<file path="config.mk">
export PLATFORM = ihp-sg13g2
export DESIGN_NAME = sp_ram_fifo_flat
export DESIGN_NICKNAME = d
export VERILOG_FILES = /design/src/rtl/sp_ram_fifo_pkg.sv /design/src/rtl/sp_ram_fifo_if.sv /design/src/rtl/sp_ram_fifo_sp_ram.sv /design/src/rtl/sp_ram_fifo.sv /design/src/flat_wrapper.sv
export SDC_FILE = /design/constraint.sdc
export NUM_CORES = 1
export LEC_CHECK = 0
export ABC_CLOCK_PERIOD_IN_PS = 2300
export BUFFER_PORTS_ARGS = -buffer_cell sg13g2_buf_1
export CORE_ASPECT_RATIO = 0.75
export CORE_UTILIZATION = 60
export DETAILED_ROUTE_END_ITERATION = 16
export PLACE_DENSITY_LB_ADDON = 0.05
export SLEW_MARGIN = 25
export SYNTH_ARGS = -nofsm -noshare
export SYNTH_HDL_FRONTEND = slang
export SYNTH_SLANG_ARGS = --single-unit
</file>
<file path="constraint.sdc">
create_clock -name clk -period 2.3 [get_ports clk]
set_input_delay 0.46 -clock clk [delete_from_list [all_inputs] [get_ports clk]]
set_output_delay 0.46 -clock clk [all_outputs]
set_load 0.01 [all_outputs]
</file>
<file path="src/rtl/sp_ram_fifo_pkg.sv">
`default_nettype none
// ============================================================================
// Module      : sp_ram_fifo_pkg
// Description : Shared widths and RAM-operation encoding for the
//               single-port-RAM FIFO.
// Revision    : 1.0 - initial release
// ============================================================================
package sp_ram_fifo_pkg;

    localparam int DATA_W = 8;
    localparam int ADDR_W = 5;
    localparam int DEPTH  = 2 ** ADDR_W;

    // The one operation the single RAM port performs in a given cycle
    typedef enum logic [1:0] {
        OP_IDLE  = 2'd0,
        OP_WRITE = 2'd1,
        OP_READ  = 2'd2
    } ram_op_e;

endpackage
`default_nettype wire

</file>
<file path="src/rtl/sp_ram_fifo_if.sv">
`default_nettype none
// ============================================================================
// Module      : sp_ram_fifo_if
// Description : Push/pop streaming interface of the single-port-RAM FIFO.
//               master = producer/consumer side, slave = FIFO side.
// Revision    : 1.0 - initial release
// ============================================================================
interface sp_ram_fifo_if;
    import sp_ram_fifo_pkg::*;

    logic [DATA_W-1:0] in_data;
    logic              in_valid;
    logic              in_ready;
    logic [DATA_W-1:0] out_data;
    logic              out_valid;
    logic              out_ready;
    logic [ADDR_W:0]   count;
    logic              full;
    logic              empty;

    modport master (
        output in_data, in_valid, out_ready,
        input  in_ready, out_data, out_valid, count, full, empty
    );

    modport slave (
        input  in_data, in_valid, out_ready,
        output in_ready, out_data, out_valid, count, full, empty
    );
endinterface
`default_nettype wire

</file>
<file path="src/rtl/sp_ram_fifo_sp_ram.sv">
`default_nettype none
// ============================================================================
// Module      : sp_ram
// Description : 32x8 single-port synchronous RAM with a registered read
//               port. q only changes on a read; writes leave it untouched.
// Revision    : 1.0 - initial release
// ============================================================================
module sp_ram
    import sp_ram_fifo_pkg::*;
(
    input  wire logic              clk,
    input  wire logic              resetn,
    input  wire logic [ADDR_W-1:0] addr,
    input  wire logic              we,
    input  wire logic              re,
    input  wire logic [DATA_W-1:0] d,
    output logic      [DATA_W-1:0] q
);

    logic [DATA_W-1:0] r_mem [DEPTH];

    // Storage array: written on we, never reset
    always_ff @(posedge clk) begin
        if (we) begin
            r_mem[addr] <= d;
        end
    end

    // Registered read port, cleared by reset, loaded only on re
    always_ff @(posedge clk or negedge resetn) begin
        if (!resetn) begin
            q <= '0;
        end else if (re) begin
            q <= r_mem[addr];
        end
    end

endmodule
`default_nettype wire

</file>
<file path="src/rtl/sp_ram_fifo.sv">
`default_nettype none
// ============================================================================
// Module      : sp_ram_fifo
// Description : Byte FIFO on one single-port RAM. Reads have priority over
//               writes; the RAM read register is the FIFO output register.
// Revision    : 1.0 - initial release
// ============================================================================
module sp_ram_fifo
    import sp_ram_fifo_pkg::*;
(
    input  wire logic     clk,
    input  wire logic     resetn,
    sp_ram_fifo_if.slave  bus
);

    localparam logic [ADDR_W:0] C_FULL_CNT = (ADDR_W + 1)'(DEPTH);

    logic [ADDR_W-1:0] r_wr_ptr;
    logic [ADDR_W-1:0] r_rd_ptr;
    logic [ADDR_W:0]   r_ram_cnt;
    logic              r_out_valid;

    logic              w_rd_issue;
    logic              w_in_ready;
    logic              w_wr;
    logic              w_pop;
    ram_op_e           w_op;
    logic [ADDR_W-1:0] w_addr;

    // Arbitration: refill the output register whenever it is free or being
    // consumed; writes only get the port when no read is needed.
    always_comb begin
        w_rd_issue = (r_ram_cnt != '0) && (!r_out_valid || bus.out_ready);
        w_in_ready = !w_rd_issue && (r_ram_cnt != C_FULL_CNT);
        w_wr       = bus.in_valid && w_in_ready;
        w_pop      = r_out_valid && bus.out_ready;
        if (w_rd_issue) begin
            w_op = OP_READ;
        end else if (w_wr) begin
            w_op = OP_WRITE;
        end else begin
            w_op = OP_IDLE;
        end
        w_addr = (w_op == OP_READ) ? r_rd_ptr : r_wr_ptr;
    end

    // Pointer, occupancy and output-valid bookkeeping
    always_ff @(posedge clk or negedge resetn) begin
        if (!resetn) begin
            r_wr_ptr    <= '0;
            r_rd_ptr    <= '0;
            r_ram_cnt   <= '0;
            r_out_valid <= 1'b0;
        end else begin
            case (w_op)
                OP_READ: begin
                    r_rd_ptr    <= r_rd_ptr + ADDR_W'(1);
                    r_ram_cnt   <= r_ram_cnt - (ADDR_W + 1)'(1);
                    r_out_valid <= 1'b1;
                end
                OP_WRITE: begin
                    r_wr_ptr  <= r_wr_ptr + ADDR_W'(1);
                    r_ram_cnt <= r_ram_cnt + (ADDR_W + 1)'(1);
                    if (w_pop) begin
                        r_out_valid <= 1'b0;
                    end
                end
                default: begin
                    if (w_pop) begin
                        r_out_valid <= 1'b0;
                    end
                end
            endcase
        end
    end

    sp_ram u_ram (
        .clk    (clk),
        .resetn (resetn),
        .addr   (w_addr),
        .we     (w_op == OP_WRITE),
        .re     (w_op == OP_READ),
        .d      (bus.in_data),
        .q      (bus.out_data)
    );

    assign bus.in_ready  = w_in_ready;
    assign bus.out_valid = r_out_valid;
    assign bus.count     = r_ram_cnt + {{ADDR_W{1'b0}}, r_out_valid};
    assign bus.full      = (r_ram_cnt == C_FULL_CNT);
    assign bus.empty     = (r_ram_cnt == '0) && !r_out_valid;

endmodule
`default_nettype wire

</file>
<file path="src/flat_wrapper.sv">
// flat-port wrapper written by rule: the top's interface ports become plain ports
module sp_ram_fifo_flat import sp_ram_fifo_pkg::*;
  (clk, resetn, bus_in_data, bus_in_valid, bus_out_ready, bus_in_ready, bus_out_data, bus_out_valid, bus_count, bus_full, bus_empty);
  sp_ram_fifo_if bus_i ();
  input  wire logic clk;
  input  wire logic resetn;
  input wire logic [$bits(bus_i.in_data)-1:0] bus_in_data;
  input wire logic [$bits(bus_i.in_valid)-1:0] bus_in_valid;
  input wire logic [$bits(bus_i.out_ready)-1:0] bus_out_ready;
  output wire logic [$bits(bus_i.in_ready)-1:0] bus_in_ready;
  output wire logic [$bits(bus_i.out_data)-1:0] bus_out_data;
  output wire logic [$bits(bus_i.out_valid)-1:0] bus_out_valid;
  output wire logic [$bits(bus_i.count)-1:0] bus_count;
  output wire logic [$bits(bus_i.full)-1:0] bus_full;
  output wire logic [$bits(bus_i.empty)-1:0] bus_empty;
  assign bus_i.in_data = bus_in_data;
  assign bus_i.in_valid = bus_in_valid;
  assign bus_i.out_ready = bus_out_ready;
  assign bus_in_ready = bus_i.in_ready;
  assign bus_out_data = bus_i.out_data;
  assign bus_out_valid = bus_i.out_valid;
  assign bus_count = bus_i.count;
  assign bus_full = bus_i.full;
  assign bus_empty = bus_i.empty;
  sp_ram_fifo u_core (.clk(clk), .resetn(resetn), .bus(bus_i));
endmodule
</file>
-- Word-level counts from Yosys, hierarchy flattened
Memories as Yosys holds them, arrays and structs flattened. A register that Yosys moved wholly into a read port is not among the register bits.
Cells that the tools add are included.
- register bits: 17
- bits in latches: 0
- bits in writable memories: 256
- ROM bits: 0
- output and inout bits: 18
- logic and storage cells: 35
- memories: 1
- memory list (name ; depth ; bits a word ; rd ports ; clocked after memory_dff ; write ports ; line ; source):
    u_core.u_ram.r_mem ; 32 ; 8 ; 1 ; 1 ; 1 ; sp_ram_fifo_sp_ram.sv:20 ; logic [DATA_W-1:0] r_mem [DEPTH];
- add/subtract/negate cells: 5
- multiply operators: 0
- div/mod/pow operators: 0
- magnitude comparators: 0
- equal/unequal tests: 4
- shifts and indexed selects: 0
- multiplexer cells: 8
- bitwise operators: 0
- reduce and logical (&&, ||, !) cells: 13
- operator list (operator ; number):
    one-hot mux 6 bit (2 select lines) ; 1
    adder 5 x 1 -> 5 bit, second input constant ; 2
    adder 6 x 1 -> 6 bit ; 1
    adder 6 x 1 -> 6 bit, second input constant ; 1
    equality test 6 bit, second input constant ; 1
    logical NOT 6 bit ; 1
    != test 6 bit, second input constant ; 1
    nonzero test 6 bit ; 1
    subtractor 6 x 1 -> 6 bit, second input constant ; 1
    logical AND 1 bit ; 5
    two-way mux 1 bit ; 5
    two-way mux 5 bit ; 1
    nonzero test 2 bit ; 2
    logical NOT 1 bit ; 3
    equality test 2 x 1 -> 1 bit, second input constant ; 1
    equality test 2 bit, second input constant ; 1
    two-way mux 2 bit ; 1
    logical OR 1 bit ; 1

-- Logic depth before layout (Yosys ltp)
Gate-level depths: netlist (run 1).
- word-level depth: 11
- depth in mapped cells: 13
- depth with buffers taken out: 8

-- Cells and area by module
A second synthesis (run 1) with hierarchy kept.
- cell total of the unflattened synthesis: 1000
- area total of the unflattened synthesis: 25083.7 um^2
- by module, submodules not included (module ; times used ; cells each ; area each (um^2)):
    sp_ram ; 1 ; 896 ; 23292.9
    sp_ram_fifo ; 1 ; 104 ; 1790.8

-- Least setup slack after synthesis (run 1)
Ideal clock, no wire load.
- path type: input to register
- from: input port bus_out_ready
- to: register u_core.u_ram.q[2] (read register of u_core.u_ram.r_mem)
- arrival time: 1.534 ns
- data required time: 2.171 ns
- setup slack: 0.638 ns
- cell stages on the path: 12
- buffers on the path: 4
- path through: nor2b_1 -> a21oi_2 -> buf_8 -> mux2_1 -> buf_4 -> or2_1 -> buf_1 -> buf_4 -> a21oi_1 -> or4_1 -> nor3_1 -> a22oi_1
- longest elaborated chain between the ends: 9
- RTL lines (element ; line ; source):
    from (decl) ; flat_wrapper.sv:9 ; input wire logic [$bits(bus_i.out_ready)-1:0] bus_out_ready;
    logical OR 1 bit * ; sp_ram_fifo.sv:33 ; w_rd_issue = (r_ram_cnt != '0) && (!r_out_valid || bus.out_ready);
    logical AND 1 bit * ; sp_ram_fifo.sv:33 ;
    logical NOT 1 bit ; sp_ram_fifo.sv:34 ; w_in_ready = !w_rd_issue && (r_ram_cnt != C_FULL_CNT);
    logical AND 1 bit ; sp_ram_fifo.sv:34 ;
    logical AND 1 bit ; sp_ram_fifo.sv:35 ; w_wr = bus.in_valid && w_in_ready;
    two-way mux 1 bit ; sp_ram_fifo.sv:39 ; end else if (w_wr) begin
    two-way mux 2 bit * ; sp_ram_fifo.sv:37 ; if (w_rd_issue) begin
    equality test 2 bit * ; sp_ram_fifo.sv:44, sp_ram_fifo.sv:82 ;
    two-way mux 5 bit ; sp_ram_fifo.sv:44 ; w_addr = (w_op == OP_READ) ? r_rd_ptr : r_wr_ptr;
    to (decl) ; sp_ram_fifo_sp_ram.sv:17 ; output logic [DATA_W-1:0] q
Mark *: on every way between the ends. The rest lies on a longest branch, timed or not.
A chain may end at the register's enable or synchronous reset.

-- Worst setup path in the final report (run 1)
- from: register u_core.r_ram_cnt[3]
- to: memory u_core.u_ram.r_mem[29][3]
- longest elaborated chain between the ends: 10
- RTL lines (element ; line ; source):
    from (decl) ; sp_ram_fifo.sv:20 ; logic [ADDR_W:0] r_ram_cnt;
    from (signal assigned) ; sp_ram_fifo.sv:58 ; r_ram_cnt <= r_ram_cnt - (ADDR_W + 1)'(1);
    from (signal assigned) ; sp_ram_fifo.sv:63 ; r_ram_cnt <= r_ram_cnt + (ADDR_W + 1)'(1);
    nonzero test 6 bit ; sp_ram_fifo.sv:33 ;
    logical AND 1 bit ; sp_ram_fifo.sv:33 ;
    logical NOT 1 bit ; sp_ram_fifo.sv:34 ;
    logical AND 1 bit ; sp_ram_fifo.sv:34 ;
    logical AND 1 bit ; sp_ram_fifo.sv:35 ;
    two-way mux 1 bit ; sp_ram_fifo.sv:39 ;
    two-way mux 2 bit * ; sp_ram_fifo.sv:37 ;
    equality test 2 x 1 -> 1 bit ; sp_ram_fifo.sv:81 ; .we (w_op == OP_WRITE),
    two-way mux 1 bit ; sp_ram_fifo_sp_ram.sv:24 ; if (we) begin
    two-way mux 1 bit (not written as such) ; sp_ram_fifo_sp_ram.sv:25 ; r_mem[addr] <= d;
    to (decl) ; sp_ram_fifo_sp_ram.sv:20 ;
Marked as above.

==> results of run 1 <==
## sequential cells by signal (all words and copies together), names as in the netlist
signal,flops
u_core.bus.out_valid,1
u_core.r_ram_cnt,6
u_core.r_rd_ptr,5
u_core.r_wr_ptr,5
u_core.u_ram.q,8
u_core.u_ram.r_mem,256
## worst max-delay path by stage
| stage | startpoint | endpoint |
|---|---|---|
| finish | u_core.r_ram_cnt[3] | u_core.u_ram.r_mem[29][3] |
| global route | u_core.r_ram_cnt[3] | u_core.u_ram.q[2] |
| CTS | u_core.r_ram_cnt[3] | u_core.u_ram.r_mem[24][0] |
| detailed placement | bus_out_ready | u_core.u_ram.r_mem[24][0] |
| global placement | bus_out_ready | u_core.u_ram.q[2] |
| floorplan | bus_out_ready | u_core.u_ram.q[2] |
## kinds of logic after synthesis
logic type	Yosys count	synth area share
and+or+nand+nor	127	0.0494
other	1	0.000309
xor gates and xnor gates	21	0.0130
AOI/OAI and AO/OA	204	0.0890
buffers and inverters	128	0.0576
muxes	266	0.205
DFF	281	0.585
## synth_stat cells, drive strengths merged, types with 8 or more instances
cell / number
or4: 9
nor3: 15
nand3: 10
buf: 117
nand2: 27
a22oi: 133
inv: 11
xnor2: 18
dfrbpq: 281
mux2: 266
nor2b: 9
nor2: 39
a21oi: 69
or2: 8
## worst register-to-register path: cells and delay by family, from the launching register on
kind | cells | stage delay [ns]
muxes | 2 | 0.46
DFF | 1 | 0.23
and+or+nand+nor | 3 | 0.49
buffers and inverters | 4 | 0.60
AOI/OAI and AO/OA | 1 | 0.22
## report_power, final
part / total (mW) / internal (mW) / switching [mW]
Combinational: 3.58 / 1.73 / 1.85
Sequential: 10.1 / 9.30 / 0.758
Clock: 4.30 / 2.87 / 1.44
## routing by layer
layer | track usage | vias up | share of wire
Metal1 | - | 4390 | -
Metal2 | 0.241 | 4009 | 0.48
Metal5 | 0 | - | 0.00065
Metal4 | 0.00104 | 4 | 0.023
Metal3 | 0.197 | 148 | 0.50
## final cells by class
type                            instances  area, um^2  area share
Clock buffer                           50        2070      0.0750
Clock inverter                          1        5.44    0.000197
Inverter                               11        59.9     0.00217
Multi-Input combinational cell        618        8390       0.304
Sequential cell                       281       13800       0.498
Tie cell                              256        1860      0.0672
Timing Repair Buffer                  174        1490      0.0538
## metrics by stage
| step | setup slack [ns] | hold WS, ns | cell area (um^2) |
|---|---|---|---|
| after floorplan | 0.638 | 0.270 | 25400 |
| after global placement | 0.0590 | 0.294 | 25600 |
| after detailed placement | 0.0483 | 0.292 | 25600 |
| after CTS | 0.118 | 0.302 | 27600 |
| after global routing | 0.00886 | 0.320 | 27600 |
| final | 0.173 | 0.309 | 27600 |
==> impl_results.md, run 1 <==
- Post-layout total power: roughly 18 mW
- Detailed placement HPWL: approximately 34 mm
- Critical path required time: between 2 and 2.5 ns
- Count of cells resized by post-cts repair: 0
- Number of placement rows: between 40 and 50
- Number of storage elements in the synthesis netlist: 281
- Primary flip-flop cell chosen by synthesis mapping: sg13g2_dfrbpq_1
- Worst Hold Class: flop to flop
- Worst endpoint data arrival time: 2.30 ns
- Peak fanout along the critical path: 8
- DR WL Metal4: 1.04 mm
- Remaining global-route overflow: 0
- Kind of end point of the critical path: flop
- Gpl congestion: 0.472
- Power Density: about 650 nW/um^2
- Max-fanout violation count: 0
- Hold Path Sink: u_core.r_rd_ptr[3]
- Number of failing setup endpoints in the final timing report: 0
- R2r endpoint: u_core.u_ram.r_mem[29][3]
- Slowest cell on the critical path: sg13g2_mux2_1
- Largest cells by area after synthesis: sg13g2_dfrbpq_1 59%, sg13g2_mux2_1 21%, sg13g2_a22oi_1 6.1%, sg13g2_a21oi_1 2.6%, sg13g2_buf_2 1.6%
- Kind of cell adding the most delay to the critical path: buffers and inverters
- DRC violations left: 0
- Leakage power figure: 837 nW
- Count of different cell masters after synthesis: 28
- Cell type contributing the most total cell area after synthesis: sg13g2_dfrbpq_1
- Worst hold path startpoint: u_core.r_rd_ptr[3]
- Largest stage delay on the critical path: 0.25 ns
- Leading cell type in the layout, fill and taps excluded: sg13g2_dfrbpq_1
- Die outline width: around 260 um
- Worst path buffer plus inverter count: 4
- Clock slew seen by the registers of the worst setup and hold paths: 0.03 ns
- Total number of H-tree levels: 3
- Synth Instances: 1028
- Placed cell count: 1340
- Area added between synthesis and finish: 17.5%
- Number of cells on the worst reg-to-reg path: 10
- Metal2 Routed Length: 21.5 mm
- Post-layout nets: 1399
- Startpoint types: flop
- Sequential element share of the synthesized area: 0.585
- Highest-count cells in the layout ignoring fill and taps: 281 x sg13g2_dfrbpq_1, 266 x sg13g2_mux2_1, 256 x sg13g2_tiehi
- Drt pass-1 iters: 4
- Cell count of the worst hold path: 1
- Sum of Metal3 wire segment lengths after detailed routing: 22.3 mm
- Number of hold buffers added after CTS: 0
- Fraction of post-synthesis cell area in the top cell type by area: 0.585
- Initial standard-cell utilization of the core: 0.620
- Clock buffer depth: 3
- Count of boundary I/O pins: 30
- Avg Vias per Cell: 6.15
- Global-route wire length before repair: 67.4 mm
- Number of buffers inserted by post-CTS setup repair: 0
- Post-Synthesis Cell Area: 23500 um^2
- Well tap count: 0
- Routed vias: 8551
- Max cap viols: 0
- Flop-to-flop setup slack: 0.17 ns
- Ordered list of cells on the worst path: nor4_2 > a21oi_2 > mux2_1 > buf_8 > buf_2 > nand2_2 > buf_2 > nor2_1 > buf_1 > mux2_1
- Total of buffers placed on input and output ports: 29
- Worst IR Drop VDD: 6.61 mV
- Pin slew with the least headroom to its limit: 0.340 ns
- Overall routing resource usage: 0.109
- TritonCTS Buffers: 45
- Yosys warning total: 1
- Clock period minus worst slack: 2.13 ns
- CP Class: flop to flop
- Average wire per cell in the routed design: roughly 32 um
- Pin count of the biggest net entering global routing: 9
- Status: completed
- Number of antenna diodes: 0
- Die area: 54400 um^2
- Filler cell count: 1569
- Post-layout instance count excluding filler cells: roughly 1400
- Reg-to-Reg Start: u_core.r_ram_cnt[3]
- Wire length reported by the detailed router: 44.9 mm
- Library cell used as clock root buffer: sg13g2_buf_8
- TritonCTS clock tree: done
- Final antenna-violating net count: 0
- Final Hold Viols: 0
- Starting DRT DRC Count: between 400 and 500
- Clock network latency to the later pin of the worst-skew pair: 0.30 ns
- Maximum frequency from static timing analysis: 470 MHz
- Share of the cycle needed by the critical path after routing: 0.925
- Core Util, Final: 0.729
- Clock tree sinks: roughly 280
- Clk_skew: a little over 0.008 ns
- Number of global-route vias before repair: about 9000
- Initial antenna violation count: 0
- Worst max-slew margin expressed relative to the limit: 0.864
- Proportion of layout cells with a drive suffix above 1: 0.0769
- Core area: ~38000 um^2
- Critical path depth: 10
- Final count of pins violating max slew: 0
- Average cell area after synthesis: 22.9 um^2
- RSZ-0062 raised after global routing: no
- Accumulated negative setup slack: 0 ns
- Die Span Y: 206 um
Note: power is estimated with default switching activity, not from simulation.
==> run 2, diff against run 1 <==
--- a/config.mk
+++ b/config.mk
@@ -10,7 +10,9 @@
 export CORE_ASPECT_RATIO = 0.75
 export CORE_UTILIZATION = 60
 export DETAILED_ROUTE_END_ITERATION = 16
+export GPL_ROUTABILITY_DRIVEN = 1
 export PLACE_DENSITY_LB_ADDON = 0.05
+export SETUP_SLACK_MARGIN = 0.3
 export SLEW_MARGIN = 25
 export SYNTH_ARGS = -nofsm -noshare
 export SYNTH_HDL_FRONTEND = slang
==> run 2 against run 1 <==
  * Die area unchanged
  * Sequential cell count unchanged
  * Routed wire length up 1.1%
  * Via count up 0.61%
  * First-iteration DRC count up 0.47%
  * Power up 1.4%
  * Critical endpoint is now u_core.u_ram.q[5]
  * Worst setup slack better by 0.23 ns
  * Utilization up 1.0 points
  * Final cell count up 1.2%
  * Sequential share of layout area down 0.68 points
==> impl_results.md, run 2 (synthesis gave the netlist of run 1 again) <==
- Number of antenna diodes: 0 (unchanged)
- Post-layout instance count excluding filler cells: 1407 (+1.2%)
- Max cap viols: 0 (unchanged)
- Starting DRT DRC Count: 428 (+0.47%)
- Wire length reported by the detailed router: 45.4 mm (+1.1%)
- Post-layout worst setup margin: 0.399 ns (+0.226 ns)
- Initial standard-cell utilization of the core: 0.620 (unchanged)
- Largest reg by FF count: u_core.u_ram.r_mem
- Clk_skew: 0.00894 ns (+0.000675 ns)
- CP Class: flop to flop
- Count of boundary I/O pins: 30 (unchanged)
- Avg Vias per Cell: 6.11 (-0.54%)
- Maximum frequency from static timing analysis: 526 MHz (+12%)
- Core Util, Final: 0.739 (+0.0102)
- Gpl congestion: 0.472 (unchanged)
- Post-layout total power: 18.2 mW (+1.4%)
- RSZ-0062 raised after global routing: no
- Overall routing resource usage: 0.109 (+0.000194)
- Core area: 37900 um^2 (unchanged)
- DRC violations left: 0 (unchanged)
- Registers with the most flip-flops: u_core.u_ram.r_mem x256, u_core.u_ram.q x8, u_core.r_ram_cnt x6
- Flip-flop count of the largest register after layout: 256 (unchanged)
- Worst IR Drop VDD: 7.67 mV (+16%)
- Worst path buffer plus inverter count: 3 (-1)
- Final Hold Viols: 0 (unchanged)
- Remaining global-route overflow: 0 (unchanged)
- Number of placement rows: 44 (unchanged)
- Die Span Y: 206 um (unchanged)
- Metal2 Routed Length: 22.1 mm (+2.7%)
- Total number of H-tree levels: 3 (unchanged)
- Minimum setup slack after placement: 0.0483 ns (unchanged)
- Post-layout nets: 1415 (+1.1%)
- Kind of cell adding the most delay to the critical path: simple AND/OR/NAND/NOR gates
- Number of global-route vias before repair: 9119 (+0.20%)
- Critical path required time: 2.47 ns (about the same)
- Worst max-slew margin expressed relative to the limit: 0.875 (+0.0104)
- Global-route wire length before repair: 67.5 mm (+0.15%)
- Highest-count cells in the layout ignoring fill and taps: 279 x sg13g2_dfrbpq_1, 260 x sg13g2_mux2_1, 256 x sg13g2_tiehi
- Well tap count: 0 (unchanged)
- Drt pass-1 iters: 4 (unchanged)
- Total of buffers placed on input and output ports: 29 (unchanged)
- Power Density: 649 nW/um^2 (about the same)
- Startpoint types: flop
- Clock buffer depth: 3 (unchanged)
- Leading cell type in the layout, fill and taps excluded: sg13g2_dfrbpq_1
- Final count of pins violating max slew: 0 (unchanged)
- Number of failing setup endpoints in the final timing report: 0 (unchanged)
- Placed cell count: 1340 (unchanged)
- Clock tree sinks: 281 (unchanged)
- Accumulated negative setup slack: 0 ns (unchanged)
- Area added between synthesis and finish: 19.2%
- Die outline width: 264 um (unchanged)
- Clock network latency to the later pin of the worst-skew pair: 0.31 ns (about the same)
- Die area: 54400 um^2 (unchanged)
- Clock slew seen by the registers of the worst setup and hold paths: 0.03 ns (about the same)
- Final antenna-violating net count: 0 (unchanged)
- Leakage power figure: 820 nW (-2.0%)
- Worst Hold Class: flop to flop
- Average wire per cell in the routed design: 32.3 um (about the same)
- Peak fanout along the critical path: 7 (-1)
- Largest stage delay on the critical path: 0.28 ns (+0.03 ns)
- TritonCTS Buffers: 45 (unchanged)
- Share of the cycle needed by the critical path after routing: 0.826 (-0.0984)
- Worst endpoint data arrival time: 2.08 ns (-0.22 ns)
- Detailed placement HPWL: 33.8 mm (unchanged)
- Pin count of the biggest net entering global routing: 9 (unchanged)
- TritonCTS clock tree: done
- Max-fanout violation count: 0 (unchanged)
- Proportion of layout cells with a drive suffix above 1: 0.113 (+0.0361)
- Status: completed
- Initial antenna violation count: 0 (unchanged)
- Slowest cell on the critical path: sg13g2_or4_1
- Library cell used as clock root buffer: sg13g2_buf_8
- Sum of Metal3 wire segment lengths after detailed routing: 22.4 mm (+0.37%)
- Clock period minus worst slack: 1.90 ns (-0.226 ns)
- Pin slew with the least headroom to its limit: 0.314 ns (-0.0261 ns)
- Number of hold buffers added after CTS: 0 (unchanged)
- DR WL Metal4: 885 um (-15%)
- Ordered list of cells on the worst path: nor4_2 > a21oi_2 > buf_8 > mux2_2 > buf_2 > buf_2 > a22oi_1 > a21oi_1 > or4_1 > nor3_1 > a22oi_1
- Routed vias: 8603 (+0.61%)
- Kind of end point of the critical path: flop
## run 2: changes by cell type in the layout (fill, tap and decap cells not counted), sizes merged
cell  delta
buf     +16
## run 2: what timing repair did
item,in CTS,in global routing
setup buffers,6,10
hold endpoints to repair,0,0
resized for setup,11,52
pin swaps,3,14
endpoints found under the setup margin,145,239
## run 2: cell type report
type,instances,area (um^2)
clock buffer,50,2070
clock inverter,1,5.44
fill,1543,9890
inverter,11,59.9
multi-input combinational,618,8500
sequential,281,13800
tie,256,1860
timing repair buffer,190,1770
## run 2: worst paths after layout
path	from	end	slack, ns	cells after the start
min reg2reg	u_core.r_rd_ptr[3]	u_core.r_rd_ptr[3]	0.31	1
max reg2reg	u_core.r_ram_cnt[0]	u_core.u_ram.q[5]	0.40	11
min	u_core.r_rd_ptr[3]	u_core.r_rd_ptr[3]	0.31	1
max in group asynchronous	resetn	u_core.u_ram.q[3]	1.32	3
min in group asynchronous	resetn	u_core.r_rd_ptr[3]	0.45	1
max	u_core.r_ram_cnt[0]	u_core.u_ram.q[5]	0.40	11
## run 2: per-layer routing
layer	global-route usage	vias up	part of all wire
Metal1	-	4425	-
Metal2	0.242	4029	0.49
Metal3	0.197	145	0.49
Metal4	0.00104	4	0.019
Metal5	0	-	0.00081
## run 2: report_power, final
group / internal (mW) / total (mW) / switching (mW)
sequential: 9.30 / 10.1 / 0.759
clock: 2.87 / 4.32 / 1.45
combinational: 1.89 / 3.81 / 1.93
## run 2: stage by stage
stage / hold WS [ns] / instance area, um^2
floorplan: 0.270 / 25400
global placement: 0.294 / 25600
detailed placement: 0.292 / 25600
CTS: 0.302 / 27700
global route: 0.320 / 28000
finish: 0.309 / 28000
==> run 3, diff against run 2 <==
--- a/config.mk
+++ b/config.mk
@@ -5,10 +5,10 @@
 export SDC_FILE = /design/constraint.sdc
 export NUM_CORES = 1
 export LEC_CHECK = 0
-export ABC_CLOCK_PERIOD_IN_PS = 2300
+export ABC_CLOCK_PERIOD_IN_PS = 1550
 export BUFFER_PORTS_ARGS = -buffer_cell sg13g2_buf_1
 export CORE_ASPECT_RATIO = 0.75
-export CORE_UTILIZATION = 60
+export CORE_UTILIZATION = 55
 export DETAILED_ROUTE_END_ITERATION = 16
 export GPL_ROUTABILITY_DRIVEN = 1
 export PLACE_DENSITY_LB_ADDON = 0.05
==> constraint.sdc (replaced) <==
create_clock -name clk -period 1.55 [get_ports clk]
set_input_delay 0.31 -clock clk [delete_from_list [all_inputs] [get_ports clk]]
set_output_delay 0.31 -clock clk [all_outputs]
set_load 0.01 [all_outputs]
==> run 3 against run 2 <==
  * The flow now finishes with violations (negative setup slack)
  * Routed wire length up 3.6%
  * Final cell count increased by 8.0%
  * Sequential power rose by 48%
  * Clock-buffer cell count did not move
  * Utilization is 1.4 points lower
  * Non-clock buffer count is 112 higher
  * Sequential cell count unchanged
  * Critical path depth up 1
  * Critical path type unchanged
  * Power is 58% higher
  * Worst hold slack worse by 0.021 ns
==> impl_results.md, run 3 (synthesis gave the netlist of run 1 again) <==
- Status: complete, but fails checks
- Failing checks: negative setup slack
- Worst setup path startpoint: u_core.r_ram_cnt[0]
- Initial standard-cell utilization of the core: 0.556 (-0.0642)
- Startpoint types: flop
- Overall routing resource usage: 0.105 (-0.00365)
- Worst hold path startpoint: bus_out_ready
- Number of placement rows: 47 (+6.8%)
- Post-layout instance count excluding filler cells: 1519 (+8.0%)
- Clock slew seen by the registers of the worst setup and hold paths: 0.03 ns (about the same)
- Flip-flop count of the largest register after layout: 256 (unchanged)
- Number of global-route vias before repair: 9666 (+6.0%)
- TritonCTS Buffers: 45 (unchanged)
- Final worst hold slack: 0.288 ns (-0.0211 ns)
- TritonCTS clock tree: done
- Drt pass-1 iters: 4 (unchanged)
- Clk_skew: 0.00974 ns (+0.000797 ns)
- Number of antenna diodes: 0 (unchanged)
- Maximum frequency from static timing analysis: 558 MHz (+6.0%)
- Kind of end point of the critical path: flop
- Remaining global-route overflow: 0 (unchanged)
- Global-route wire length before repair: 70.9 mm (+5.0%)
- Pin count of the biggest net entering global routing: 9 (unchanged)
- Clock buffer depth: 3 (unchanged)
- Core Util, Final: 0.726 (-0.0136)
- Pin slew with the least headroom to its limit: 0.277 ns (-0.0373 ns)
- Area added between synthesis and finish: 30.5%
- Worst max-slew margin expressed relative to the limit: 0.890 (+0.0149)
- Core area: 42300 um^2 (+12%)
- Final count of pins violating max slew: 0 (unchanged)
- Largest stage delay on the critical path: 0.22 ns (-0.06 ns)
- Power Density: 939 nW/um^2 (+45%)
- Number of hold buffers added after CTS: 0 (unchanged)
- Die outline width: 274 um (+3.9%)
- Number of failing setup endpoints in the final timing report: 269 (+269)
- Max cap viols: 0 (unchanged)
- Worst Hold Class: input port to flop
- Post-layout worst setup margin: -0.243 ns (-0.642 ns)
- Reg-to-Reg Start: u_core.r_ram_cnt[0]
- Detailed placement HPWL: 35.3 mm (+4.4%)
- Routed vias: 8903 (+3.5%)
- Leading cell type in the layout, fill and taps excluded: sg13g2_dfrbpq_1
- Filler cell count: 1757 (+14%)
- DRC violations left: 0 (unchanged)
- Gpl congestion: 0.484 (+2.6%)
- Well tap count: 0 (unchanged)
- Largest reg by FF count: u_core.u_ram.r_mem
- Average wire per cell in the routed design: 31.0 um (-4.0%)
- Highest-count cells in the layout ignoring fill and taps: 278 x sg13g2_dfrbpq_1, 260 x sg13g2_mux2_1, 256 x sg13g2_tiehi
- Ordered list of cells on the worst path: nor4_2 > a21oi_2 > buf_8 > mux2_2 > buf_8 > buf_16 > buf_16 > a22oi_1 > a21oi_2 > or4_1 > nor3_2 > a22oi_1
- Max-fanout violation count: 0 (unchanged)
- Avg Vias per Cell: 5.86 (-4.1%)
- Wire length reported by the detailed router: 47.1 mm (+3.6%)
- Critical path required time: 1.72 ns (-0.75 ns)
- Die area: 58600 um^2 (+7.7%)
- Share of the cycle needed by the critical path after routing: 1.16 (+0.330)
- Post-layout instance area: 30700 um^2 (+9.5%)
- Leakage power figure: 982 nW (+20%)
- Final Hold Viols: 0 (unchanged)
- Placed cell count: 1430 (+6.7%)
- CP Class: flop to flop
- Slowest cell on the critical path: sg13g2_or4_1
- Total of buffers placed on input and output ports: 29 (unchanged)
- Clock network latency to the later pin of the worst-skew pair: 0.31 ns (about the same)
- Worst IR Drop VDD: 24.2 mV (+220%)
- Library cell used as clock root buffer: sg13g2_buf_8
- Final antenna-violating net count: 0 (unchanged)
- Total number of H-tree levels: 3 (unchanged)
- Clock tree sinks: 281 (unchanged)
- Instance area after placement: 27300 um^2 (+6.7%)
- Initial antenna violation count: 0 (unchanged)
- Starting DRT DRC Count: 298 (-30%)
- Clock period minus worst slack: 1.79 ns (-0.108 ns)
- Die Span Y: 214 um (+3.7%)
- Worst endpoint data arrival time: 1.97 ns (-0.11 ns)
- Peak fanout along the critical path: 8 (+1)
- Proportion of layout cells with a drive suffix above 1: 0.201 (+0.0884)
- RSZ-0062 raised after global routing: yes
- Post-layout nets: 1527 (+7.9%)
- Count of boundary I/O pins: 30 (unchanged)
- Registers with the most flip-flops: u_core.u_ram.r_mem x256, u_core.u_ram.q x8, u_core.r_ram_cnt x6
-- run 3: cell count changes in the layout (fill, tap and decap cells not counted), moves of 9 or more --
cell / before / now
sg13g2_buf_8: 19 / 96
sg13g2_nor2_1: 38 / 9
sg13g2_nor2_2: 1 / 30
sg13g2_buf_1: 120 / 138
sg13g2_buf_2: 38 / 51
sg13g2_buf_16: 41 / 51
sg13g2_a21oi_1: 57 / 48
sg13g2_a21oi_2: 12 / 21
-- run 3: area by class of cell --
type / instances / area [um^2] / area share
Clock buffer: 50 / 2070 / 0.0675
Timing Repair Buffer: 302 / 4200 / 0.137
Multi-Input combinational cell: 618 / 8720 / 0.284
Sequential cell: 281 / 13800 / 0.449
Inverter: 11 / 59.9 / 0.00195
Clock inverter: 1 / 5.44 / 0.000177
Tie cell: 256 / 1860 / 0.0605
-- run 3: final timing paths --
| path | end | slack (ns) | cells after the start |
|---|---|---|---|
| hold / removal | u_core.bus.out_valid | 0.29 | 3 |
| min in group asynchronous | u_core.r_rd_ptr[0] | 0.40 | 1 |
| max in group asynchronous | u_core.r_ram_cnt[0] | 0.87 | 2 |
| hold reg to reg | u_core.r_rd_ptr[3] | 0.30 | 1 |
| setup reg to reg | u_core.u_ram.q[3] | -0.24 | 12 |
| setup / recovery | u_core.u_ram.q[3] | -0.24 | 12 |
-- run 3: timing repair --
item	4_1_cts	5_1_grt
gates cloned	0	0
pin swaps	37	43
hold endpoints to repair	0	0
gates resized for setup	96	62
endpoints found under the setup margin	283	283
setup buffers	24	14
-- run 3: per-layer routing --
| layer | GRT usage | vias up | part of all wire | routed length [um] |
|---|---|---|---|---|
| Metal1 | - | 4673 | - | - |
| Metal2 | 0.236 | 4103 | 0.49 | 22900 |
| Metal5 | 0 | - | 0 | 0 |
| Metal3 | 0.189 | 127 | 0.49 | 23200 |
| Metal4 | 0.00120 | 0 | 0.021 | 981 |
-- run 3: metrics by stage --
stage                     setup WS [ns]  TNS, ns  power [mW]
final                            -0.243   -44.85        28.8
after global routing             -0.339   -72.75        29.9
after CTS                        -0.203   -28.62        28.4
after detailed placement         -0.389   -67.40        21.3
after global placement           -0.373   -59.11        21.2
after floorplan                 -0.0386    -3.79        19.0
-- run 3: report_power, final --
| group | internal (mW) | switching (mW) |
|---|---|---|
| clock | 4.26 | 2.16 |
| combinational | 4.19 | 3.26 |
| sequential | 13.8 | 1.10 |
-- run 3: worst max-delay path: cells and delay by family (launching register included) --
| family | cells | cell delay (ns) |
|---|---|---|
| AO/OA/AOI/OAI | 4 | 0.42 |
| flip-flops | 1 | 0.18 |
| multiplexers | 1 | 0.18 |
| AND/OR/NAND/NOR | 3 | 0.49 |
| buffers and inverters | 4 | 0.37 |
